==> config.mk <==
export PLATFORM = asap7
export DESIGN_NAME = pixel_clk_reconfig
export DESIGN_NICKNAME = d
export VERILOG_FILES = /design/src/rtl/pixel_clk_reconfig_pkg.sv /design/src/rtl/pixel_clk_reconfig_sync_bit.sv /design/src/rtl/pixel_clk_reconfig.sv
export SDC_FILE = /design/constraint.sdc
export NUM_CORES = 1
export LEC_CHECK = 0
export BUFFER_PORTS_ARGS = -buffer_cell BUFx2_ASAP7_75t_R
export CAP_MARGIN = 20
export CELL_PAD_IN_SITES_DETAIL_PLACEMENT = 1
export CELL_PAD_IN_SITES_GLOBAL_PLACEMENT = 2
export CORE_MARGIN = 1.2
export CORE_UTILIZATION = 39
export CORNER = WC
export CTS_CLUSTER_DIAMETER = 8
export DETAILED_ROUTE_END_ITERATION = 16
export PLACE_DENSITY_LB_ADDON = 0.1
export SLEW_MARGIN = 20
export SYNTH_ARGS = -nofsm -noshare
export SYNTH_HDL_FRONTEND = slang
export SYNTH_SLANG_ARGS = --single-unit
==> constraint.sdc <==
# times in ps, capacitances in fF
create_clock -name clk_sys_i -period 570 [get_ports clk_sys_i]
set_clock_uncertainty 20 [all_clocks]
set_input_delay 114 -clock clk_sys_i [delete_from_list [all_inputs] [get_ports clk_sys_i]]
set_output_delay 114 -clock clk_sys_i [all_outputs]
set_load 2 [all_outputs]
==> src/rtl/pixel_clk_reconfig_pkg.sv <==
// rtl/pixel_clk_reconfig_pkg.sv - shared types and MMCM DRP programming table
// Purpose: pixel clock modes, DRP table entry layout, FSM state encoding and
//          the per-mode list of MMCM registers rewritten on reconfiguration.
// Ports:   none (package).
package common;

  // 640x480 runs at 25.2 MHz (VCO 1260 MHz = 100 * 63 / 5, O = 50);
  // 800x600 runs at 40 MHz   (VCO  800 MHz = 100 *  8 / 1, O = 20).
  typedef enum logic [0:0] {
    PXL_MODE_640X480 = 1'b0,
    PXL_MODE_800X600 = 1'b1
  } pxl_mode_t;

  // mask bits set = keep the bit read back from the MMCM.
  typedef struct packed {
    logic [6:0]  addr;
    logic [15:0] mask;
    logic [15:0] data;
  } drp_entry_t;

  localparam int PXL_DRP_REGS = 8;
  localparam int PXL_IDX_W    = $clog2(PXL_DRP_REGS);

  typedef enum logic [3:0] {
    RESET_HOLD,
    IDLE,
    ASSERT_RST,
    READ,
    WAIT_READ,
    WRITE,
    WAIT_WRITE,
    RELEASE,
    WAIT_LOCK
  } pxl_state_t;

  // Order: POWER, CLKOUT0_REG1, CLKOUT0_REG2, CLKFBOUT_REG1, CLKFBOUT_REG2,
  //        DIVCLK, LOCK_REG1, FILT_REG1.
  localparam drp_entry_t PXL_DRP_TABLE [2][PXL_DRP_REGS] = '{
    '{
      '{7'h28, 16'h0000, 16'hFFFF},
      '{7'h08, 16'h1000, 16'h0659},
      '{7'h09, 16'hFC00, 16'h0000},
      '{7'h14, 16'h1000, 16'h07E0},
      '{7'h15, 16'hFC00, 16'h0080},
      '{7'h16, 16'hC000, 16'h2083},
      '{7'h18, 16'hFC00, 16'h03E8},
      '{7'h4E, 16'h66FF, 16'h0900}
    },
    '{
      '{7'h28, 16'h0000, 16'hFFFF},
      '{7'h08, 16'h1000, 16'h028A},
      '{7'h09, 16'hFC00, 16'h0000},
      '{7'h14, 16'h1000, 16'h0104},
      '{7'h15, 16'hFC00, 16'h0000},
      '{7'h16, 16'hC000, 16'h1041},
      '{7'h18, 16'hFC00, 16'h01F4},
      '{7'h4E, 16'h66FF, 16'h9000}
    }
  };

endpackage

==> src/rtl/pixel_clk_reconfig_sync_bit.sv <==
// rtl/pixel_clk_reconfig_sync_bit.sv - multi-flop synchronizer for one async bit
// Purpose: brings an asynchronous level into the clk_sys_i domain.
// Ports:   clk_sys_i     - destination clock
//          reset_async_i - asynchronous active-high reset, clears all stages
//          d             - asynchronous input level
//          q             - synchronized level, SYNC_STAGES cycles late
module sync_bit #(
  parameter int SYNC_STAGES = 2
) (
  input  logic clk_sys_i,
  input  logic reset_async_i,
  input  logic d,
  output logic q
);

  logic [SYNC_STAGES-1:0] stages;

  always_ff @(posedge clk_sys_i or posedge reset_async_i) begin
    if (reset_async_i) begin
      stages <= '0;
    end else begin
      stages[0] <= d;
      for (int i = 1; i < SYNC_STAGES; i++) begin
        stages[i] <= stages[i-1];
      end
    end
  end

  assign q = stages[SYNC_STAGES-1];

endmodule

==> src/rtl/pixel_clk_reconfig.sv <==
// rtl/pixel_clk_reconfig.sv - MMCM pixel clock reconfiguration sequencer
// Purpose: on request, holds the MMCM in reset, read-modify-writes the
//          per-mode DRP register list, releases reset and waits for lock.
// Ports:   clk_sys_i/reset_async_i   - system clock, async active-high reset
//          req_i/mode_i              - reconfiguration request and target mode
//          busy_o/done_o/error_o     - status: in progress, end pulse, lock timeout
//          ready_o                   - pixel clock locked and sequencer idle
//          mmcm_rst_o/locked_async_i - MMCM RST drive and raw LOCKED
//          drp_*                     - MMCM dynamic reconfiguration port
module pixel_clk_reconfig
  import common::*;
#(
  parameter int LOCK_TIMEOUT = 100000,
  parameter int SYNC_STAGES  = 2
) (
  input  logic        clk_sys_i,
  input  logic        reset_async_i,
  input  logic        req_i,
  input  pxl_mode_t   mode_i,
  output logic        busy_o,
  output logic        done_o,
  output logic        error_o,
  output logic        ready_o,
  output logic        mmcm_rst_o,
  input  logic        locked_async_i,
  output logic [6:0]  drp_addr_o,
  output logic [15:0] drp_di_o,
  input  logic [15:0] drp_do_i,
  output logic        drp_en_o,
  output logic        drp_we_o,
  input  logic        drp_rdy_i
);

  localparam int                   CNT_W    = (LOCK_TIMEOUT > 1) ? $clog2(LOCK_TIMEOUT) : 1;
  localparam logic [CNT_W-1:0]     CNT_LAST = CNT_W'(LOCK_TIMEOUT - 1);
  localparam logic [PXL_IDX_W-1:0] IDX_LAST = PXL_IDX_W'(PXL_DRP_REGS - 1);

  pxl_state_t           state;
  pxl_mode_t            mode_q;
  logic [PXL_IDX_W-1:0] idx;
  logic [CNT_W-1:0]     lock_cnt;
  logic                 seq_active;  // done_o only for requested sequences, not power-up
  logic                 locked_sync;
  drp_entry_t           entry;
  logic [15:0]          merged;

  sync_bit #(
    .SYNC_STAGES(SYNC_STAGES)
  ) u_lock_sync (
    .clk_sys_i    (clk_sys_i),
    .reset_async_i(reset_async_i),
    .d            (locked_async_i),
    .q            (locked_sync)
  );

  assign entry  = PXL_DRP_TABLE[mode_q][idx];
  assign merged = (drp_do_i & entry.mask) | (entry.data & ~entry.mask);

  // MMCM RST edges are registered on leaving ASSERT_RST / RESET_HOLD / RELEASE,
  // so the lock timeout counts from the cycle the MMCM actually sees RST low.
  always_ff @(posedge clk_sys_i or posedge reset_async_i) begin
    if (reset_async_i) begin
      state      <= RESET_HOLD;
      mode_q     <= PXL_MODE_640X480;
      idx        <= '0;
      lock_cnt   <= '0;
      seq_active <= 1'b0;
      mmcm_rst_o <= 1'b1;
      busy_o     <= 1'b1;
      ready_o    <= 1'b0;
      done_o     <= 1'b0;
      error_o    <= 1'b0;
      drp_en_o   <= 1'b0;
      drp_we_o   <= 1'b0;
      drp_addr_o <= '0;
      drp_di_o   <= '0;
    end else begin
      done_o   <= 1'b0;
      drp_en_o <= 1'b0;
      drp_we_o <= 1'b0;
      ready_o  <= locked_sync && (state == IDLE);

      case (state)
        RESET_HOLD: begin
          mmcm_rst_o <= 1'b0;
          lock_cnt   <= '0;
          state      <= WAIT_LOCK;
        end

        IDLE: begin
          if (req_i) begin
            mode_q     <= mode_i;
            busy_o     <= 1'b1;
            idx        <= '0;
            error_o    <= 1'b0;
            seq_active <= 1'b1;
            state      <= ASSERT_RST;
          end
        end

        ASSERT_RST: begin
          mmcm_rst_o <= 1'b1;
          drp_en_o   <= 1'b1;
          drp_addr_o <= entry.addr;
          state      <= READ;
        end

        READ: state <= WAIT_READ;

        WAIT_READ: begin
          if (drp_rdy_i) begin
            drp_di_o <= merged;
            drp_en_o <= 1'b1;
            drp_we_o <= 1'b1;
            state    <= WRITE;
          end
        end

        WRITE: state <= WAIT_WRITE;

        WAIT_WRITE: begin
          if (drp_rdy_i) begin
            if (idx == IDX_LAST) begin
              state <= RELEASE;
            end else begin
              idx        <= idx + 1'b1;
              drp_en_o   <= 1'b1;
              drp_addr_o <= PXL_DRP_TABLE[mode_q][idx + 1'b1].addr;
              state      <= READ;
            end
          end
        end

        RELEASE: begin
          mmcm_rst_o <= 1'b0;
          lock_cnt   <= '0;
          state      <= WAIT_LOCK;
        end

        WAIT_LOCK: begin
          // Lock is tested first so it wins a same-cycle tie with the timeout.
          if (locked_sync) begin
            busy_o     <= 1'b0;
            done_o     <= seq_active;
            seq_active <= 1'b0;
            state      <= IDLE;
          end else if (lock_cnt == CNT_LAST) begin
            busy_o     <= 1'b0;
            done_o     <= seq_active;
            error_o    <= 1'b1;
            seq_active <= 1'b0;
            state      <= IDLE;
          end else if (lock_cnt != '1) begin
            lock_cnt <= lock_cnt + 1'b1;
          end
        end

        default: begin
          mmcm_rst_o <= 1'b1;
          busy_o     <= 1'b1;
          state      <= RESET_HOLD;
        end
      endcase
    end
  end

endmodule
## After elaboration in Yosys (flattened, before gate mapping)

Index checks and enable logic that the tools add are counted.

- Register bits after elaboration: 58
- Input port bits: 22
- Output and inout port bits: 30
- Logic and storage cells: 111

- Add/sub/neg operators: 2
- Order comparisons: 3
- Equal/unequal tests: 20
- Mux-type cells: 45
- Bitwise gates (word level): 8
- Reduce and logical (&&, ||, !) cells: 18

Operator list:

| kind | count |
|---|---|
| 2-to-1 mux 312 bit | 2 |
| 2-to-1 mux 245 bit | 1 |
| binary-select mux 39 bit (select 3 bit) | 2 |
| 2-to-1 mux 39 bit | 4 |
| 2-to-1 mux 17 bit | 3 |
| case mux 17 bit (2 select lines) | 1 |
| bitwise AND 16 bit | 2 |
| case mux 4 bit (8 select lines) | 1 |
| 2-to-1 mux 4 bit | 5 |
| adder 17 x 1 -> 17 bit, second input constant | 1 |
| equality test 17 bit, second input constant | 1 |
| inequality test 17 bit, second input constant | 1 |
| equality test 4 x 3 -> 1 bit, second input constant | 4 |
| inequality test 2 bit, second input constant | 8 |
| NOT 16 bit | 1 |
| OR 16 bit | 1 |
| AND reduction 4 bit | 4 |
| 2-to-1 mux 7 bit | 2 |
| case mux 7 bit (2 select lines) | 1 |
| 2-to-1 mux 1 bit | 13 |
| 2-to-1 mux 3 bit | 4 |
| AND reduction 3 bit | 3 |
| equality test 4 x 2 -> 1 bit, second input constant | 2 |
| >= comparator 4 bit, second input constant | 2 |
| 19 further kinds | 27 |

## Longest topological paths before layout

Gate-level depths: netlist of the first run.

- Depth after elaboration: 10
- Gate-level depth with buffers: 8
- Gate-level depth less buffers: 6

## Modules after synthesis

A second synthesis of the first run with hierarchy kept.

- Cell total of the unflattened synthesis: 388
- Area, all modules: 52.823 µm²

Modules (own cells, without submodules):

| module | instances | cells an instance | area an instance (µm²) | sequential area each (µm²) |
|---|---|---|---|---|
| pixel_clk_reconfig | 1 | 382 | 51.803 | 21.228 |
| sync_bit | 1 | 6 | 1.021 | 0.758 |

## Worst setup path before layout of the first run

OpenSTA, ideal clock, no wires.

- Path kind: reg-to-reg
- Start: register lock_cnt[8]
- End: register lock_cnt[7]
- Setup time: 41.6 ps
- Data arrival time: 429.3 ps
- Required time: 508.4 ps
- Path slack: 79.1 ps
- Cell stages (with the launch flop): 8
- Path buffers: 1
- Period minus slack after synthesis: 490.9 ps
- Path through: DFFASRHQNx1 > OR4x1 > OR5x1 > NOR2x2 > OAI21x1 > BUFx6f > OA211x2 > OAI22x1

- Longest elaborated chain between the ends: 3
- Elaborated cells on any way between the ends: 5
- Those cells by class: eq/ne (4); reduce/logical (1)

RTL lines:

| item | line | text |
|---|---|---|
| start, declared | pixel_clk_reconfig.sv:41 | `logic [CNT_W-1:0] lock_cnt;` |
| start signal, assigned | pixel_clk_reconfig.sv:154 | `lock_cnt <= lock_cnt + 1'b1;` |
| inequality test 17 bit or equality test 17 bit (tied branches) | pixel_clk_reconfig.sv:153, pixel_clk_reconfig.sv:147 |  |
| inequality test 2 bit (no source line) | n/a |  |
| AND reduction 4 bit (no source line) (*) | n/a |  |

Mark *: on every way between the ends. The rest lies on a longest branch, timed or not.
A chain may end at the register's enable or synchronous reset.

## Final worst setup path of the first run

- Start: register lock_cnt[9]
- End: register lock_cnt[10]

- Longest elaborated chain between the ends: 5
- Elaborated cells on any way between the ends: 10
- Those cells by class: add/sub (1); eq/ne (4); mux (4); reduce/logical (1)

RTL lines:

| item | line | text |
|---|---|---|
| adder 17 x 1 -> 17 bit | pixel_clk_reconfig.sv:154 |  |
| 2-to-1 mux 17 bit | pixel_clk_reconfig.sv:153 | `end else if (lock_cnt != '1) begin` |
| 2-to-1 mux 17 bit | pixel_clk_reconfig.sv:147 | `end else if (lock_cnt == CNT_LAST) begin` |
| 2-to-1 mux 17 bit | pixel_clk_reconfig.sv:142 | `if (locked_sync) begin` |
| case mux 17 bit (2 select lines) | pixel_clk_reconfig.sv:83 | `case (state)` |

Parallel ways exist; a longest one is shown, timed or not. The select of a mux whose other input is x is not followed.

==> results of run 1 <==
[where the power goes]
group	total, W	switching (W)	internal (W)
Sequential	0.000143	0.0000218	0.000121
Combinational	0.000249	0.000134	0.000114
Clock	0.0000782	0.0000345	0.0000436
[cell families (layout without fill, tap and decap cells)]
group / count (synthesis) / in the layout / share of synthesized area
simple gates: 116 / 116 / 0.214
compound gates: 119 / 119 / 0.256
xor+xnor: 2 / 2 / 0.00617
buf+inv: 89 / 163 / 0.0996
other cells: 1 / 58 / 0.000842
flops: 58 / 58 / 0.423
[worst max path at each step]
stage,cells past startpoint,endpoint,startpoint
floorplan,1,busy_o,reset_async_i
global placement,7,lock_cnt[10],lock_cnt[9]
detailed placement,6,lock_cnt[13],lock_cnt[10]
CTS,6,lock_cnt[13],lock_cnt[9]
global route,7,lock_cnt[10],lock_cnt[9]
finish,7,lock_cnt[10],lock_cnt[9]
[layer usage]
layer / global-route usage / vias up / wire [um]
M5: 0.0303 / 0 / 44
M6: 0 / 0 / 0
M2: 0.155 / 2222 / 442
M7: 0 / - / 0
M3: 0.154 / 148 / 581
M1: - / 1515 / -
M4: 0.0200 / 46 / 56
[timing repair]
item | CTS | global route
setup buffers | 0 | 0
endpoints found under the hold margin | 1 | 0
hold buffers | 1 | 0
[sequential cells by signal, indices dropped and copies added (netlist names)]
| signal | count |
|---|---|
| drp_addr_o | 7 |
| done_o | 1 |
| mmcm_rst_o | 1 |
| error_o | 1 |
| drp_we_o | 1 |
| u_lock_sync.stages | 2 |
| lock_cnt | 17 |
| busy_o | 1 |
| state | 4 |
| drp_en_o | 1 |
| ready_o | 1 |
| mode_q | 1 |
| seq_active | 1 |
| drp_di_o | 16 |
| idx | 3 |
[per-stage QoR]
step / util / area, sq um
floorplan: - / 54.5
global placement: 0.467 / 60.6
detailed placement: 0.467 / 60.6
CTS: 0.481 / 62.5
global route: 0.481 / 62.5
finish: 0.481 / 62.5
[area by class of cell]
| cell class | instances | area, sq um |
|---|---|---|
| sequential | 58 | 22.0 |
| clock buffer | 15 | 1.76 |
| timing repair buffer | 83 | 6.08 |
| inverter | 64 | 2.84 |
| multi-input combinational | 237 | 24.8 |
| clock inverter | 1 | 0.0729 |
| tie | 58 | 2.54 |
| fill | 919 | 67.3 |
| tap | 84 | 2.45 |
[synthesized netlist by cell type (5+ instances only)]
library cell / instances
AND2x2_ASAP7_75t_R: 15
AO221x1_ASAP7_75t_R: 9
AO21x1_ASAP7_75t_R: 32
BUFx2_ASAP7_75t_R: 15
OR4x1_ASAP7_75t_R: 7
DFFASRHQNx1_ASAP7_75t_R: 58
OAI21x1_ASAP7_75t_R: 10
AND3x1_ASAP7_75t_R: 12
NAND2x1_ASAP7_75t_R: 25
OR2x2_ASAP7_75t_R: 9
AND4x1_ASAP7_75t_R: 6
NOR2x1_ASAP7_75t_R: 12
OR3x1_ASAP7_75t_R: 13
AOI21x1_ASAP7_75t_R: 10
AND5x1_ASAP7_75t_R: 5
INVx1_ASAP7_75t_R: 63
BUFx6f_ASAP7_75t_R: 5
OAI22x1_ASAP7_75t_R: 10
OA21x2_ASAP7_75t_R: 25
OA211x2_ASAP7_75t_R: 16
==> summary.txt, run 1 <==
Status
  – Run status: finished clean

Synthesis
  – Most area-hungry cell type in the Yosys netlist: DFFASRHQNx1_ASAP7_75t_R
  – Total number of yosys warnings: 1
  – Post-synthesis cell type count: 39
  – Flip-flop cell with the highest count after synthesis: DFFASRHQNx1_ASAP7_75t_R
  – Post-Synthesis Cell Area: 52.0 sq um
  – Post-Synthesis Cells: 385
  – Synth top area share: 0.423
  – Flop and latch count out of synthesis: 58
  – Fraction of registers with async set/reset: 1.00
  – Average instance area after synthesis: 0.135 sq um
  – Top cells by area, synth: DFFASRHQNx1_ASAP7_75t_R, AO21x1_ASAP7_75t_R, INVx1_ASAP7_75t_R, OA21x2_ASAP7_75t_R, NAND2x1_ASAP7_75t_R
  – Sequential cell area fraction in the yosys report: 0.423

Routing
  – Routed len/inst: 1.88 um
  – Via count: 3931
  – Initial DRC Count: 77
  – Detailed-router iteration count before antenna repair: 2
  – Via-per-instance ratio: 6.55
  – Post-detailed-route DRC marker count: 0
  – Antenna Nets Post-Route: 0
  – DRT Wirelength: 1.13 mm

Critical path
  – Sort of element at the start of the critical path: flip-flop
  – Cell depth of the worst flop-to-flop path: 7
  – Worst-path cell chain: OR4x1 > OR5x1 > NOR2x2 > OAI21x1 > BUFx2 > AND3x2 > OAI22x1
  – Top fanout value on the critical path: 16
  – Startpoint of the worst-slack reg-to-reg timing path: lock_cnt[9]
  – Worst Path Buf+Inv: 1
  – Capturing element type of the critical path: flip-flop
  – Worst Path Class, Setup: flip-flop to flip-flop
  – CP max stage cell: DFFASRHQNx1_ASAP7_75t_R
  – End of the worst register-to-register path: lock_cnt[10]
  – Register-to-register setup slack: 20 ps
  – Critical Path RT: 605 ps
  – Data arrival, critical path: 584 ps
  – Cell type group with the largest total delay on the critical path: simple AND/OR/NAND/NOR gates
  – Max incr delay on CP: 110 ps

Clocking
  – Number of buffers added by the clock tree synthesis step: 9
  – Clock edge transition at the registers on the reported setup and hold paths: 30 ps
  – Clock tree from TritonCTS: built
  – Longest Clk Path Bufs: 2
  – Total number of clock tree sinks: 58
  – Cells resized by post-CTS repair: 0
  – H-tree level count: 3
  – Clock insertion delay at the later pin of the skew report: 92 ps
  – Clock Root Buffer: BUFx4_ASAP7_75t_R

Timing
  – Period minus WS final: 550 ps
  – Worst Max-Slew Pin Slew: 201 ps
  – Hold_ws: 27.1 ps
  – Final worst path period share: 0.964
  – Count of final max-slew check failures: 0
  – Final Worst Setup Slack: 20.3 ps
  – Max Clk Rate: 1.82 GHz
  – Number of setup violations in the final report: 0
  – Aggregate negative setup slack: 0 ps
  – Slew Limit Headroom: 0.371
  – Final Hold Viols: 0
  – Setup repair after global routing missed its margin: no

Die
  – Core area: 130 sq um
  – Count of boundary I/O pins: 52
  – Die H: 13.9 um
  – Die Outline Area: 194 sq um
  – Effective utilization at floorplan: 0.400
  – Die extent in x: 13.9 um
  – Number of cell rows: 42

Final layout
  – Post-layout net count: 533
  – Ratio of cells with drive above 1 in the final layout: 0.345
  – Layout overhead on the synthesized area: 20.3%
  – Antenna diodes: 0
  – Finished Layout Cells: 600
  – Leading cell types in the layout, fill and taps excluded: BUFx2_ASAP7_75t_R, INVx1_ASAP7_75t_R, DFFASRHQNx1_ASAP7_75t_R, TIEHIx1_ASAP7_75t_R, AO21x1_ASAP7_75t_R
  – Leading cell type in the layout, fill and taps excluded: BUFx2_ASAP7_75t_R

Worst hold path
  – Hold-critical path depth: 2
  – Worst hold endpoint: u_lock_sync.stages[0]
  – Start point of the worst hold path: locked_async_i
  – Path category of the worst min-delay check: input pin to flip-flop

Placement
  – Global placer's final weighted congestion: 0.556
  – Cell count after placement: 583
  – Post-placement setup slack: 27.7 ps
  – Port Buffer Count: 50
  – Hpwl dp: 826 um

GRT
  – Total congestion overflow after global routing: 0
  – Combined global-route utilization of all metal layers: 0.0737
  – Pin count of the biggest net entering global routing: 33
  – Global-route wire length before repair: 1.83 mm
  – Via count of the first global-routing pass: 3902

Power
  – Leakage dissipation: 620 nW
  – Power density of the placed cells: 7520 nW/um^2
  – Overall power: 0.000470 W
  – Worst ir drop on vdd: 2.51 mV

Run
  – Number of maximum-capacitance violations: 0
(Power assumes the default switching activity.)
==> run 2, diff against run 1 <==
--- a/config.mk
+++ b/config.mk
@@ -10,8 +10,9 @@
 export CELL_PAD_IN_SITES_DETAIL_PLACEMENT = 1
 export CELL_PAD_IN_SITES_GLOBAL_PLACEMENT = 2
 export CORE_MARGIN = 1.2
-export CORE_UTILIZATION = 39
+export CORE_UTILIZATION = 40
 export CORNER = WC
+export CTS_BUF_LIST = BUFx4_ASAP7_75t_R BUFx8_ASAP7_75t_R
 export CTS_CLUSTER_DIAMETER = 8
 export DETAILED_ROUTE_END_ITERATION = 16
 export PLACE_DENSITY_LB_ADDON = 0.1
==> run 2 against run 1 <==
  * Routed wire length is 0.71% higher
  * Register-to-register slack got worse by 4 ps
  * Flip-flop and latch count stayed put
  * Fmax shrank 0.76%
  * Cell count down 1.5%
  * Sequential share of layout area increased by 0.44 points
  * Total power down 2.0%
  * Utilization is 1.0 points higher
  * Worst setup slack worse by 4.2 ps
  * Combinational power barely moved
  * Clock power is 14% lower
  * Critical path type unchanged
  * Critical endpoint is now lock_cnt[5]
==> summary.txt, run 2 (synthesized netlist as in run 1, its figures left out) <==
Final layout
  – Largest registers: lock_cnt x17, drp_di_o x16, drp_addr_o x7
  – Antenna diodes: 0 (unchanged)
  – Largest register FFs: 17 (unchanged)
  – Post-layout net count: 528 (-0.94%)
  – Filler cell count in the final layout: 912 (-0.76%)
  – Leading cell type in the layout, fill and taps excluded: BUFx2_ASAP7_75t_R
  – Ratio of cells with drive above 1 in the final layout: 0.336 (-0.00901)
  – Register containing the most flip-flops in the final layout: lock_cnt
  – Layout overhead on the synthesized area: 18.8%
  – Leading cell types in the layout, fill and taps excluded: BUFx2_ASAP7_75t_R, INVx1_ASAP7_75t_R, DFFASRHQNx1_ASAP7_75t_R, TIEHIx1_ASAP7_75t_R, AO21x1_ASAP7_75t_R

Power
  – Leakage dissipation: 606 nW (-2.3%)
  – Sequential share of power: 0.311 (+0.007)
  – Internal power contribution: 0.000272 W (-2.4%)
  – Worst ir drop on vdd: 1.97 mV (-21%)
  – Switching Fraction: 0.408 (+0.00245)
  – Clock network fraction of total power: 0.147 (-0.019)
  – Combinational cell fraction of total power: 0.542 (+0.012)
  – Power spent charging and discharging nets: 0.000188 W (-1.4%)
  – Power density of the placed cells: 7460 nW/um^2 (-0.74%)

Die
  – Core area: 126 sq um (-3.3%)
  – Count of boundary I/O pins: 52 (unchanged)
  – Die Outline Area: 190 sq um (-2.1%)
  – Die H: 13.8 um (-1.0%)
  – Die extent in x: 13.8 um (-1.0%)
  – Effective utilization at floorplan: 0.414 (+0.0137)
  – Number of cell rows: 41 (-2.4%)

Critical path
  – Capturing element type of the critical path: flip-flop
  – Worst Path Class, Setup: flip-flop to flip-flop
  – Critical Path RT: 632 ps (+27 ps)
  – Top fanout value on the critical path: 15 (-1)
  – Sort of element at the start of the critical path: flip-flop
  – Register-to-register setup slack: 16 ps (-4 ps)
  – Data arrival, critical path: 616 ps (+32 ps)

Timing
  – Setup repair after global routing missed its margin: no
  – Hold_ws: 29.8 ps (+2.65 ps)
  – Final worst path period share: 0.972 (+0.00743)
  – Max Clk Rate: 1.81 GHz (-0.76%)
  – Period minus WS final: 554 ps (+4.24 ps)
  – Final Hold Viols: 0 (unchanged)
  – Worst Max-Slew Pin Slew: 183 ps (-18.7 ps)
  – Aggregate negative setup slack: 0 ps (unchanged)
  – Number of setup violations in the final report: 0 (unchanged)
  – Slew Limit Headroom: 0.429 (+0.0583)
  – Count of final max-slew check failures: 0 (unchanged)

Routing
  – Routed len/inst: 1.92 um (+2.2%)
  – Initial DRC Count: 68 (-12%)
  – Post-detailed-route DRC marker count: 0 (unchanged)
  – Via-per-instance ratio: 6.60 (+0.75%)
  – Detailed-router iteration count before antenna repair: 4 (+2)
  – DRT Wirelength: 1.13 mm (+0.71%)
  – Via count: 3901 (-0.76%)
  – Antenna Nets Post-Route: 0 (unchanged)

Clocking
  – Clock tree from TritonCTS: built
  – Total number of clock tree sinks: 58 (unchanged)
  – Longest Clk Path Bufs: 2 (unchanged)
  – Number of buffers added by the clock tree synthesis step: 9 (unchanged)
  – Clock edge transition at the registers on the reported setup and hold paths: 28 ps (-2 ps)
  – H-tree level count: 3 (unchanged)
  – Clock Root Buffer: BUFx4_ASAP7_75t_R
  – Clock insertion delay at the later pin of the skew report: 89 ps (-3 ps)
  – Number of setup buffers added after CTS: 0 (unchanged)

GRT
  – Global-route wire length before repair: 1.84 mm (+0.16%)
  – Via count of the first global-routing pass: 3751 (-3.9%)
  – Total congestion overflow after global routing: 0 (unchanged)
  – Combined global-route utilization of all metal layers: 0.0744 (+0.000700)
  – Pin count of the biggest net entering global routing: 38 (+15%)

Run
  – Number of maximum-capacitance violations: 0 (unchanged)

Worst hold path
  – Path category of the worst min-delay check: input pin to flip-flop

Placement
  – Hpwl dp: 837 um (+1.3%)
  – Global placer's final weighted congestion: 0.515 (-7.3%)
  – Port Buffer Count: 50 (unchanged)

Status
  – Run status: finished clean
run 2: layer usage:
| metal | vias to the layer above | GRT usage | wire, um |
|---|---|---|---|
| M1 | 1503 | - | - |
| M2 | 2182 | 0.171 | 482 |
| M3 | 168 | 0.145 | 547 |
| M4 | 48 | 0.0227 | 60 |
| M5 | 0 | 0.0259 | 43 |
| M6 | 0 | 0 | 0 |
| M7 | - | 0 | 0 |
run 2: layout make-up:
type / instances / area [sq um] / share of cell area
multi-input cells: 237 / 24.8 / 0.401
flip-flops and latches: 58 / 22.0 / 0.356
repair buffers: 78 / 5.70 / 0.0924
inverters: 64 / 2.84 / 0.0461
tie cells: 58 / 2.54 / 0.0411
well taps: 82 / 2.39 / 0.0387
clock buffers: 14 / 1.50 / 0.0243
run 2: per-stage QoR:
step	setup slack [ps]	util	std cells	cell area (sq um)	power (W)
2_1_floorplan	77.5	-	442	54.5	0.000352
3_3_place_gp	22.6	0.479	576	60.1	0.000394
3_5_place_dp	19.7	0.479	576	60.1	0.000397
4_1_cts	17.1	0.491	590	61.6	0.000464
5_1_grt	0.0593	0.492	591	61.7	0.000483
6_report	16.1	0.492	591	61.7	0.000461
run 2: path summary, 6_finish.rpt:
| kind | from | end | cells after the start |
|---|---|---|---|
| setup / recovery | lock_cnt[9] | lock_cnt[5] | 7 |
| hold / removal | locked_async_i | u_lock_sync.stages[0] | 2 |
| setup reg to reg | lock_cnt[9] | lock_cnt[5] | 7 |
| hold reg to reg | u_lock_sync.stages[0] | u_lock_sync.stages[1] | 1 |
| max in group asynchronous | reset_async_i | drp_addr_o[1] | 3 |
| min in group asynchronous | reset_async_i | drp_di_o[11] | 2 |
run 2: repair_timing:
item / in CTS / in global routing
hold buffers: 0 / 1
resized for setup: 0 / 0
hold endpoints to repair: 0 / 1
run 2: power by group through the flow:
| stage | Sequential (W) | Clock (W) | Combinational, W |
|---|---|---|---|
| 5_1_grt | 0.000146 | 0.0000725 | 0.000264 |
| 4_1_cts | 0.000143 | 0.0000690 | 0.000252 |
| 6_report | 0.000143 | 0.0000676 | 0.000250 |
| 3_3_place_gp | 0.000145 | 0 | 0.000248 |
| 2_1_floorplan | 0.000138 | 0 | 0.000214 |
| 3_5_place_dp | 0.000146 | 0 | 0.000251 |
run 2: worst max-delay path, stage by stage, from the launching register on:
cell	delay, ps
DFFASRHQNx1_ASAP7_75t_R	120
OR4x1_ASAP7_75t_R	74
OR5x1_ASAP7_75t_R	93
NOR2x2_ASAP7_75t_R	24
OAI21x1_ASAP7_75t_R	63
BUFx2_ASAP7_75t_R	72
AND2x2_ASAP7_75t_R	45
AO21x1_ASAP7_75t_R	34
